$ cat config.mk
export PLATFORM = asap7
export DESIGN_NAME = serial_compare_ctrl
export DESIGN_NICKNAME = d
export VERILOG_FILES = /design/src/rtl/serial_compare_ctrl.sv
export SDC_FILE = /design/constraint.sdc
export NUM_CORES = 1
export LEC_CHECK = 0
export BUFFER_PORTS_ARGS = -buffer_cell BUFx2_ASAP7_75t_R
export CAP_MARGIN = 20
export CORE_MARGIN = 1
export CORE_UTILIZATION = 49
export CORNER = TC
export CTS_CLUSTER_SIZE = 8
export DETAILED_ROUTE_END_ITERATION = 10
export PLACE_DENSITY = 0.76
export SLEW_MARGIN = 10
export SYNTH_ARGS = -nofsm -noshare
export SYNTH_HDL_FRONTEND = slang
export SYNTH_SLANG_ARGS = --single-unit
$ cat constraint.sdc
# times in ps, capacitances in fF
create_clock -name clk -period 220 [get_ports clk]
set_input_delay 44 -clock clk [delete_from_list [all_inputs] [get_ports clk]]
set_output_delay 44 -clock clk [all_outputs]
set_load 1 [all_outputs]
$ cat src/rtl/serial_compare_ctrl.sv
`default_nettype none
// ============================================================================
// Module      : serial_compare_ctrl
// Description : Serial unsigned magnitude comparator, one 2-bit slice per
//               cycle, MSB slice first. Build option CMP_EARLY_EXIT_EN ends
//               the compare at the first unequal slice.
// Revision    : 1.0 - initial release
// ============================================================================
module serial_compare_ctrl #(
  parameter int WIDTH = 8
) (
  input  logic             clk,
  input  logic             rst,
  input  logic             start,
  input  logic [WIDTH-1:0] a_in,
  input  logic [WIDTH-1:0] b_in,
  output logic             busy,
  output logic             done,
  output logic             gt,
  output logic             eq,
  output logic             lt
);

  localparam int c_SLICES = WIDTH / 2;
  localparam int c_IDX_W  = (c_SLICES > 1) ? $clog2(c_SLICES) : 1;
  localparam logic [c_IDX_W-1:0] c_LAST_IDX = c_IDX_W'(c_SLICES - 1);

  typedef enum logic [1:0] {
    ST_IDLE = 2'd0,
    ST_RUN  = 2'd1,
    ST_DONE = 2'd2
  } state_t;

  state_t             r_state, w_state_nxt;
  logic [WIDTH-1:0]   r_a, r_b, w_a_nxt, w_b_nxt;
  logic [c_IDX_W-1:0] r_idx, w_idx_nxt;
  logic               r_gt, r_eq, r_lt;
  logic               w_gt_nxt, w_eq_nxt, w_lt_nxt;

  logic [1:0] w_sa, w_sb;
  logic       w_sl_gt, w_sl_eq, w_sl_lt;

  // 2-bit magnitude comparator on the current slice
  always_comb begin
    w_sa    = r_a[{r_idx, 1'b0} +: 2];
    w_sb    = r_b[{r_idx, 1'b0} +: 2];
    w_sl_eq = ~(w_sa[1] ^ w_sb[1]) & ~(w_sa[0] ^ w_sb[0]);
    w_sl_gt = (w_sa[1] & ~w_sb[1]) | (~(w_sa[1] ^ w_sb[1]) & w_sa[0] & ~w_sb[0]);
    w_sl_lt = (~w_sa[1] & w_sb[1]) | (~(w_sa[1] ^ w_sb[1]) & ~w_sa[0] & w_sb[0]);
  end

  always_comb begin
    w_state_nxt = r_state;
    w_a_nxt     = r_a;
    w_b_nxt     = r_b;
    w_idx_nxt   = r_idx;
    w_gt_nxt    = r_gt;
    w_eq_nxt    = r_eq;
    w_lt_nxt    = r_lt;
    case (r_state)
      ST_IDLE, ST_DONE: begin
        if (start) begin
          w_a_nxt     = a_in;
          w_b_nxt     = b_in;
          w_idx_nxt   = c_LAST_IDX;
          w_gt_nxt    = 1'b0;
          w_eq_nxt    = 1'b0;
          w_lt_nxt    = 1'b0;
          w_state_nxt = ST_RUN;
        end else begin
          w_state_nxt = ST_IDLE;
        end
      end
      ST_RUN: begin
`ifdef CMP_EARLY_EXIT_EN
        if (!w_sl_eq) begin
          w_gt_nxt    = w_sl_gt;
          w_lt_nxt    = w_sl_lt;
          w_eq_nxt    = 1'b0;
          w_state_nxt = ST_DONE;
        end else if (r_idx == '0) begin
          w_eq_nxt    = 1'b1;
          w_state_nxt = ST_DONE;
        end else begin
          w_idx_nxt = r_idx - 1'b1;
        end
`else
        // Once a slice has decided gt/lt, lower slices only run out the clock.
        if (!w_sl_eq && !r_gt && !r_lt) begin
          w_gt_nxt = w_sl_gt;
          w_lt_nxt = w_sl_lt;
        end
        if (r_idx == '0) begin
          w_eq_nxt    = w_sl_eq & ~r_gt & ~r_lt;
          w_state_nxt = ST_DONE;
        end else begin
          w_idx_nxt = r_idx - 1'b1;
        end
`endif
      end
      default: w_state_nxt = ST_IDLE;
    endcase
  end

  always_ff @(posedge clk) begin
    if (rst) begin
      r_state <= ST_IDLE;
      r_a     <= '0;
      r_b     <= '0;
      r_idx   <= '0;
      r_gt    <= 1'b0;
      r_eq    <= 1'b0;
      r_lt    <= 1'b0;
    end else begin
      r_state <= w_state_nxt;
      r_a     <= w_a_nxt;
      r_b     <= w_b_nxt;
      r_idx   <= w_idx_nxt;
      r_gt    <= w_gt_nxt;
      r_eq    <= w_eq_nxt;
      r_lt    <= w_lt_nxt;
    end
  end

  assign busy = (r_state == ST_RUN);
  assign done = (r_state == ST_DONE);
  assign gt   = r_gt;
  assign eq   = r_eq;
  assign lt   = r_lt;

endmodule
`default_nettype wire

==> impl_metrics.toml, run 1 <==
[sta]
worst_slew_margin_rel_pct = 68.5
rsz_0062_raised_after_global_routing = "true"
report.final.hold_viol_count = 0
timing.final.max_slew_violations = 0
setup_viol = 3
tightest_slew_ps = 101
timing.final.ws_setup_ps = -35.6
period_share_pct = 116
finClkSkew_ps = 4.22
fin_crit_ps = 256
achievable-frequency_ghz = 3.91

[worst_setup_path]
critical_path.slowest_cell = "DFFHQNx1_ASAP7_75t_R"
critical_path.top_delay_family = "compound AO/OA/AOI/OAI gates"
setup.worst_path.end_class = "flip-flop"
critical_path.n_buffers_inverters = 2
start_kind = "flip-flop"
timing_worst_setup_path_type = "reg -> reg"
maximum_net_fanout_on_the_critical_path = 7
reg2reg_slack_ps = -36
max_stage_delay_ps = 69
required_ps = 268
cp-startpoint = "r_idx[0]$_SDFFE_PP0P_"
cp_cell_sequence = "BUFx6f -> NAND2x2 -> OA211x2 -> AO21x2 -> BUFx3 -> OA211x2 -> AOI21x1 -> OAI22x1"
setup.worst_path.end = "gt$_SDFFE_PP0P_"
regToRegEndpoint = "gt$_SDFFE_PP0P_"
worstPathArrival_ps = 304
depth_of_the_most_critical_reg_to_reg_path = 8
timing.critical_path.mode_cell = "OA211x2_ASAP7_75t_R"
regToRegStartpoint = "r_idx[0]$_SDFFE_PP0P_"
cp_num_cells = 8

[synth]
synth-xor-area-share_pct = 2.14
synthArstFlopShare_pct = 0
synthCells = 124
yosys_warning_total = 1
syn-cell-area_um2 = 16.4
synth_fa_ha_area_share_pct = 0.802
yosys.cell_types.count = 23
synthSimpleGateAreaFrac_pct = 21.4
synth_flop_cell = "DFFHQNx1_ASAP7_75t_R"
syn_area_per_cell_um2 = 0.132
seq_area_frac_synth_pct = 41.0
ys_seq_elements = 23
synth_compound_gate_area_share_pct = 26.0
combinational_family_with_the_most_area_after_synthesis = "compound AO/OA/AOI/OAI gates"
syn_nets = 143

[detailed_routing]
m2_length_um = 108
drt-pass1-iter-count = 3
wl_m4_um = 21
route.detailed.wl_per_inst_um = 1.37
finalWirelength_um = 279
num_vias = 1195
detail_route_antenna_nets = 0
drt_first_iter_violations = 31
viasPerCell = 5.89
drc_errors = 0
wl_m3_um = 139

[cells_and_area]
multi_input_comb_area_um2 = 8.30
instances_no_fill = 203
drive_above_1_share_pct = 55.3
regArea_um2 = 6.71
nets = 181
fillCellCount = 190
layout.core_utilization_pct = 63.3
layout_overhead_on_the_synthesized_area_pct = 25.6
antenna_cells = 0

[hold_path]
hp-class = "in -> reg"

[flow_run]
drv_cap = 0

[global_route]
grt_start_max_net_pins = 20
global_route_wire_length_before_repair_um = 459
globalRouteOverflowTotal = 0
grt_pass1_vias = 1125
grt.total_usage_pct = 5.88

[power_and_ir_drop]
sw_frac_of_total_pct = 28.0
clock_power_share_pct = 23.6
power.density_nw_per_um2 = 14700
power_report.internal_total_mw = 0.217
irDropWorstVdd_uv = 8600
pwr-share-seq_pct = 47.3
total_leakage_power_nw = 17.5
combPwrFrac_pct = 29.1
power.net_switching_mw = 0.0846

[clocking]
clk_path_buf_depth = 2
cts_inserted_buffers = 3
cts_sinks = 23
clk_latency_ps = 49
cts.root.buffer_cell = "BUFx2_ASAP7_75t_R"
cts_hold_buffers = 0
h-tree-depth = 1
clkTransAtPathRegs_ps = 39
tritoncts = "built"

[placed_design]
finalWeightedCongestion = 0.472
place.detailed.hpwl_um = 214
dp.cells = 195
numPortBuffers = 23

[floorplanning]
die_y_um = 7.78
top_level_ports = 24
overall_die_width_um = 7.78
floorplan.initialDensity_pct = 50.4
die-area_um2 = 60.5
rows = 21
coreArea_um2 = 32.5

[outcome]
failed_checks = "negative setup slack"
status = "complete, but fails checks"
## layout by cell type (no fill, tap or decap)
cell type             netlist  final
INVx1_ASAP7_75t_R          18     18
MAJx2_ASAP7_75t_R           1      1
OR5x1_ASAP7_75t_R           1      1
OR3x1_ASAP7_75t_R           2      2
OA33x2_ASAP7_75t_R          1      1
NAND2x1_ASAP7_75t_R        16     15
NOR2x1_ASAP7_75t_R          2      2
BUFx2_ASAP7_75t_R           3     26
AO21x2_ASAP7_75t_R          2      2
XNOR2x1_ASAP7_75t_R         2      2
BUFx6f_ASAP7_75t_R          0      1
DFFHQNx1_ASAP7_75t_R       23     23
NOR2x2_ASAP7_75t_R          3      3
AO21x1_ASAP7_75t_R          4      4
BUFx10_ASAP7_75t_R          0      1
INVx2_ASAP7_75t_R           1      1
OAI22x1_ASAP7_75t_R         2      2
AND3x1_ASAP7_75t_R          1      1
OA211x2_ASAP7_75t_R        26     26
AOI21x1_ASAP7_75t_R         2      2
BUFx3_ASAP7_75t_R           1     14
OR2x2_ASAP7_75t_R           9      9
AND2x2_ASAP7_75t_R          2      2
NAND2x2_ASAP7_75t_R         1      2
## worst min path at each step
stage / startpoint / to / slack (ps) / depth (start not counted)
CTS: rst / eq$_SDFFE_PP0P_ / 6 / 2
global route: rst / eq$_SDFFE_PP0P_ / 5 / 2
floorplan: rst / eq$_SDFFE_PP0P_ / 39 / 1
detailed placement: gt$_SDFFE_PP0P_ / gt$_SDFFE_PP0P_ / 57 / 1
global placement: gt$_SDFFE_PP0P_ / gt$_SDFFE_PP0P_ / 56 / 1
finish: rst / eq$_SDFFE_PP0P_ / 6 / 2
## synth_stat cells, drive strengths merged (5+ instances only)
library cell,instances,area share [%]
BUF,5,3.5
NAND2,17,9.4
AO21,6,3.4
OR2,9,4.8
NOR2,5,3.7
OA211,26,19
INV,19,5.2
DFFHQN,23,41
## flip-flops by register name, indices dropped and copies added (netlist names)
signal	count
r_a	8
r_b	8
r_idx	2
r_state	2
eq	1
gt	1
lt	1
## area by class of cell
cell class	instances	share of cell area, %
clock buffer	4	2.06
inverter	19	4.12
multi-input combinational	77	40.4
sequential	23	32.6
tap	42	5.96
timing repair buffer	38	14.8
## stage by stage
step	worst slack (ps)	total power, mW	TNS [ps]	hold WS [ps]	cell area (um2)
after global routing	-41.2	0.309	-123	4.57	20.5
after detailed placement	-34.5	0.232	-95.4	57.4	19.7
after floorplan	-31.7	0.213	-76.9	38.5	16.3
final	-35.6	0.302	-101	5.78	20.5
after CTS	-34.0	0.300	-97.6	5.73	20.3
after global placement	-29.3	0.230	-81.6	56.1	19.7
## power groups by stage
| stage | Clock (mW) | Sequential, mW | Combinational (mW) |
|---|---|---|---|
| floorplan | 0 | 0.148 | 0.0644 |
| global placement | 0 | 0.148 | 0.0824 |
| detailed placement | 0 | 0.148 | 0.0838 |
| CTS | 0.0716 | 0.142 | 0.0857 |
| global route | 0.0745 | 0.143 | 0.0914 |
| finish | 0.0712 | 0.143 | 0.0878 |
## cells by family after synthesis
kind of cell / after synthesis
buf+inv: 24
simple gates: 37
flops: 23
fa+ha+maj: 1
compound gates: 37
xor+xnor: 2
## per-layer routing
| layer | vias to the layer above | global-route usage (%) | share of wire [%] |
|---|---|---|---|
| M1 | 493 | - | - |
| M2 | 626 | 12.8 | 39 |
| M3 | 60 | 11.9 | 50 |
| M4 | 16 | 2.17 | 7.5 |
| M5 | 0 | 1.96 | 3.9 |
| M6 | 0 | 0 | 0 |
| M7 | - | 0 | 0 |
## timing repair
item                                    4_1_cts  5_1_grt
cloned                                        0        1
endpoints found under the setup margin        4        4
endpoints found under the hold margin         0        0
setup buffers                                 2        1
pin swaps                                     0        2
gates resized for setup                       0        2
Note: power is estimated with default switching activity, not from simulation.
==> inputs of run 2 (changes only) <==
--- a/config.mk
+++ b/config.mk
@@ -7,6 +7,7 @@
 export LEC_CHECK = 0
 export BUFFER_PORTS_ARGS = -buffer_cell BUFx2_ASAP7_75t_R
 export CAP_MARGIN = 20
+export CORE_ASPECT_RATIO = 0.7
 export CORE_MARGIN = 1
 export CORE_UTILIZATION = 49
 export CORNER = TC
==> run 2 against run 1 <==
  * The flow still finishes with violations (negative setup slack)
  * First-iteration DRC count is 3.2% higher
  * Worst setup slack worse by 2.5 ps
  * Maximum frequency is 0.96% lower
  * Critical path depth is 1 lower
  * Sequential cell count stayed put
  * Sequential share of layout area is 0.33 points higher
  * Largest power group unchanged
==> impl_metrics.toml, run 2 (synthesis results as in run 1) <==
[cells_and_area]
antenna_cells = 0
layout_common_cells = "OA211x2_ASAP7_75t_R (26), BUFx2_ASAP7_75t_R (24), DFFHQNx1_ASAP7_75t_R (23), INVx1_ASAP7_75t_R (18), NAND2x1_ASAP7_75t_R (15)"
drive_above_1_share_pct = 54.7
layout_commonest_cell = "OA211x2_ASAP7_75t_R"
nets = 179
layout_overhead_on_the_synthesized_area_pct = 24.3
instances_no_fill = 193
layout.core_utilization_pct = 64.6
layout_top_registers = "r_a x8, r_b x8"

[global_route]
grt_pass1_vias = 1166
globalRouteOverflowTotal = 0
grt_start_max_net_pins = 20
grt.total_usage_pct = 6.55
global_route_wire_length_before_repair_um = 487

[sta]
timing.final.ws_setup_ps = -38.1
timing.final.max_slew_violations = 0
worst_slew_margin_rel_pct = 68.7
rsz_0062_raised_after_global_routing = "true"
fin_crit_ps = 258
period_share_pct = 117
achievable-frequency_ghz = 3.87
setup_viol = 3
finClkSkew_ps = 3.81
report.final.hold_viol_count = 0
tightest_slew_ps = 100

[worst_setup_path]
worstPathArrival_ps = 296
start_kind = "flip-flop"
cp_cell_sequence = "BUFx6f -> NAND2x1 -> OA211x2 -> AO21x2 -> XNOR2x1 -> OA33x2 -> NOR2x2"
setup.worst_path.end_class = "flip-flop"
cp-startpoint = "r_idx[0]$_SDFFE_PP0P_"
critical_path.slowest_cell = "DFFHQNx1_ASAP7_75t_R"
max_stage_delay_ps = 65
regToRegStartpoint = "r_idx[0]$_SDFFE_PP0P_"
required_ps = 258
maximum_net_fanout_on_the_critical_path = 16
timing_worst_setup_path_type = "reg -> reg"

[outcome]
status = "complete, but fails checks"
failed_checks = "negative setup slack"

[power_and_ir_drop]
power.density_nw_per_um2 = 14800
total_leakage_power_nw = 17.6
irDropWorstVdd_uv = 3940
total_power_mw = 0.302

[placed_design]
place.detailed.hpwl_um = 225
numPortBuffers = 23
finalWeightedCongestion = 0.477
dp.cells = 187

[detailed_routing]
drt_first_iter_violations = 32
drc_errors = 0
detail_route_antenna_nets = 0
route.detailed.wl_per_inst_um = 1.51
drt-pass1-iter-count = 2
num_vias = 1146
finalWirelength_um = 292
viasPerCell = 5.94

[clocking]
cts.root.buffer_cell = "BUFx2_ASAP7_75t_R"
clk_latency_ps = 49
tritoncts = "built"
clk_path_buf_depth = 2
clkTransAtPathRegs_ps = 39
h-tree-depth = 1
cts_inserted_buffers = 3
cts_sinks = 23

[floorplanning]
floorplan.initialDensity_pct = 52.0
coreArea_um2 = 31.5
die-area_um2 = 60.9
top_level_ports = 24
rows = 17
overall_die_width_um = 8.91
die_y_um = 6.83

[hold_path]
hp-class = "in -> reg"
min_from = "rst"

[flow_run]
drv_cap = 0
-- run 2: changes by cell type in the layout (fill, tap and decap cells not counted) --
cell                delta
BUFx3_ASAP7_75t_R      -3
BUFx6f_ASAP7_75t_R     +3
BUFx2_ASAP7_75t_R      -2
-- run 2: layout make-up --
cell class,instances,area [um2]
inverters,19,0.846
multi-input cells,77,8.30
clock buffers,4,0.423
fillers,175,11.1
well taps,34,0.991
repair buffers,36,3.08
flip-flops and latches,23,6.71
-- run 2: worst paths after layout --
check	slack [ps]	to	depth (start not counted)
max	-38	eq$_SDFFE_PP0P_	7
min	5	eq$_SDFFE_PP0P_	2
min reg2reg	56	gt$_SDFFE_PP0P_	1
max reg2reg	-38	eq$_SDFFE_PP0P_	7
-- run 2: routing by layer --
layer  vias up  part of all wire, %  routed length [um]  global-route usage, %
M7           -                    0                   0                      0
M6           0                    0                   0                      0
M5           0                  5.1                  15                   2.76
M4          16                  7.9                  23                   2.61
M3          53                   46                 135                   13.1
M2         588                   40                 117                   13.7
M1         489                    -                   -                      -
-- run 2: critical path: cells and delay by family, from the launching register on --
family          cells  cell delay, ps
compound gates      3             106
flops               1              65
buf+inv             1              30
simple gates        2              22
xor+xnor            1              21
-- run 2: repair_timing --
item,CTS,global route
hold buffers,0,0
setup buffers,1,1
endpoints found under the setup margin,4,8
resized for setup,1,3
cloned,0,0
-- run 2: power breakdown --
part	total (mW)	switching [mW]	leakage (nW)	internal (mW)
Clock	0.0706	0.0375	0.512	0.0331
Combinational	0.0886	0.0399	11.9	0.0487
Sequential	0.142	0.00671	5.19	0.136
-- run 2: per-stage QoR --
| stage | worst slack, ps | cell area, um2 | setup TNS [ps] | hold WS [ps] |
|---|---|---|---|---|
| 5_1_grt | -42.4 | 20.3 | -125 | 2.90 |
| 2_1_floorplan | -31.7 | 16.3 | -76.9 | 38.5 |
| 3_5_place_dp | -32.6 | 19.5 | -89.3 | 57.3 |
| 3_3_place_gp | -28.9 | 19.5 | -79.7 | 56.2 |
| 4_1_cts | -36.7 | 20.1 | -107 | 4.51 |
| 6_report | -38.1 | 20.3 | -105 | 5.46 |
==> inputs of run 3 (changes only) <==
--- a/config.mk
+++ b/config.mk
@@ -13,6 +13,7 @@
 export CORNER = TC
 export CTS_CLUSTER_SIZE = 8
 export DETAILED_ROUTE_END_ITERATION = 10
+export HOLD_SLACK_MARGIN = 6.0
 export PLACE_DENSITY = 0.76
 export SLEW_MARGIN = 10
 export SYNTH_ARGS = -nofsm -noshare
==> run 3 against run 2 <==
  * The flow still finishes with violations (negative setup slack)
  * Worst setup slack improved by 0.69 ps
  * Clock power barely moved
  * Maximum frequency is 0.27% higher
  * Utilization is 0.19 points higher
  * Sequential power about the same
  * Count of clock-buffer cells in the layout unchanged
  * Register-to-register slack about the same
  * Hold slack better by 14 ps
  * Critical path depth unchanged
  * Cell count is 0.52% higher
==> impl_metrics.toml, run 3 (synthesis results as in run 1) <==
[clocking]
h-tree-depth = 1
cts_inserted_buffers = 3
tritoncts = "built"
clkTransAtPathRegs_ps = 39
clk_latency_ps = 49
clk_path_buf_depth = 2
cts.root.buffer_cell = "BUFx2_ASAP7_75t_R"
cts_sinks = 23

[outcome]
failed_checks = "negative setup slack"
status = "complete, but fails checks"

[sta]
timing.final.ws_setup_ps = -37.4
holdWs_ps = 19.9
period_share_pct = 117
timing.final.max_slew_violations = 0
report.final.hold_viol_count = 0
achievable-frequency_ghz = 3.88
fin_crit_ps = 257
setup_viol = 4
rsz_0062_raised_after_global_routing = "true"
tightest_slew_ps = 101
worst_slew_margin_rel_pct = 68.4
finClkSkew_ps = 3.76

[global_route]
grt_start_max_net_pins = 20
grt_pass1_vias = 1176
globalRouteOverflowTotal = 0
global_route_wire_length_before_repair_um = 494
grt.total_usage_pct = 6.61

[floorplanning]
overall_die_width_um = 8.91
rows = 17
top_level_ports = 24
die-area_um2 = 60.9
die_y_um = 6.83
floorplan.initialDensity_pct = 52.0
coreArea_um2 = 31.5

[cells_and_area]
layout_common_cells = "OA211x2_ASAP7_75t_R (26), BUFx2_ASAP7_75t_R (26), DFFHQNx1_ASAP7_75t_R (23), INVx1_ASAP7_75t_R (18), NAND2x1_ASAP7_75t_R (15)"
nets = 180
layout_overhead_on_the_synthesized_area_pct = 24.7
fillCellCount = 175
layout_top_registers = "r_a x8, r_b x8"
antenna_cells = 0
drive_above_1_share_pct = 55.0

[power_and_ir_drop]
total_leakage_power_nw = 17.7
power.density_nw_per_um2 = 14800
irDropWorstVdd_uv = 3940
total_power_mw = 0.302

[detailed_routing]
viasPerCell = 6.06
num_vias = 1175
wl_m4_um = 23
top_layer = "M5"
detail_route_antenna_nets = 0
finalWirelength_um = 295
drt_first_iter_violations = 29
route.detailed.wl_per_inst_um = 1.52
drt-pass1-iter-count = 2
drc_errors = 0
wl_m3_um = 140
m2_length_um = 118

[placed_design]
place.detailed.hpwl_um = 225
numPortBuffers = 23
finalWeightedCongestion = 0.477

[worst_setup_path]
max_stage_delay_ps = 65
start_kind = "flip-flop"
setup.worst_path.end_class = "flip-flop"
critical_path.slowest_cell = "DFFHQNx1_ASAP7_75t_R"
critical_path.n_buffers_inverters = 1
worstPathArrival_ps = 296
cp_cell_sequence = "BUFx6f -> NAND2x1 -> OA211x2 -> AO21x2 -> XNOR2x1 -> OA33x2 -> NOR2x2"
required_ps = 258
maximum_net_fanout_on_the_critical_path = 16
reg2reg_slack_ps = -37
timing_worst_setup_path_type = "reg -> reg"
critical_path.top_delay_family = "compound AO/OA/AOI/OAI gates"

[flow_run]
drv_cap = 0

[hold_path]
hp-class = "in -> reg"
==> run 3: changes by cell type in the layout (fill, tap and decap cells not counted), sizes merged <==
cell,delta
BUF,+1
==> run 3: area by class of cell <==
cell class	instances	area, um2	share of cell area, %
multi-input cells	77	8.30	40.7
clock buffers	4	0.423	2.07
inverters	19	0.846	4.15
flip-flops and latches	23	6.71	32.9
well taps	34	0.991	4.86
repair buffers	37	3.13	15.4
==> run 3: what timing repair did <==
item,CTS,global route
setup buffers,1,1
hold buffers,1,0
gates resized for setup,1,2
endpoints found under the setup margin,4,7
hold endpoints to repair,2,0
==> run 3: metrics by stage <==
stage | cells | setup TNS (ps) | cell area [um2] | worst slack (ps) | utilization (%)
final | 194 | -106 | 20.4 | -37.4 | 64.8
after detailed placement | 187 | -89.3 | 19.5 | -32.6 | 62.1
after CTS | 193 | -107 | 20.1 | -36.7 | 64.0
after global routing | 194 | -128 | 20.4 | -42.7 | 64.8
after global placement | 187 | -79.7 | 19.5 | -28.9 | 62.1
after floorplan | 124 | -76.9 | 16.3 | -31.7 | -
==> run 3: path summary, 6_finish.rpt <==
path | startpoint | endpoint | cells past startpoint
worst min-delay path | a_in[3] | r_a[3]$_SDFFE_PP0P_ | 2
worst max register to register | r_idx[0]$_SDFFE_PP0P_ | eq$_SDFFE_PP0P_ | 7
worst max-delay path | r_idx[0]$_SDFFE_PP0P_ | eq$_SDFFE_PP0P_ | 7
worst min register to register | gt$_SDFFE_PP0P_ | gt$_SDFFE_PP0P_ | 1
==> run 3: power breakdown <==
group / internal [mW] / switching [mW] / total (mW)
sequential: 0.136 / 0.00680 / 0.143
clock: 0.0331 / 0.0375 / 0.0707
combinational: 0.0488 / 0.0401 / 0.0890
total: 0.218 / 0.0844 / 0.302
==> run 3: metal layers <==
| layer | vias up | GRT usage (%) |
|---|---|---|
| M7 | - | 0 |
| M5 | 0 | 2.84 |
| M2 | 617 | 14.0 |
| M6 | 0 | 0 |
| M1 | 491 | - |
| M4 | 16 | 2.61 |
| M3 | 51 | 13.0 |
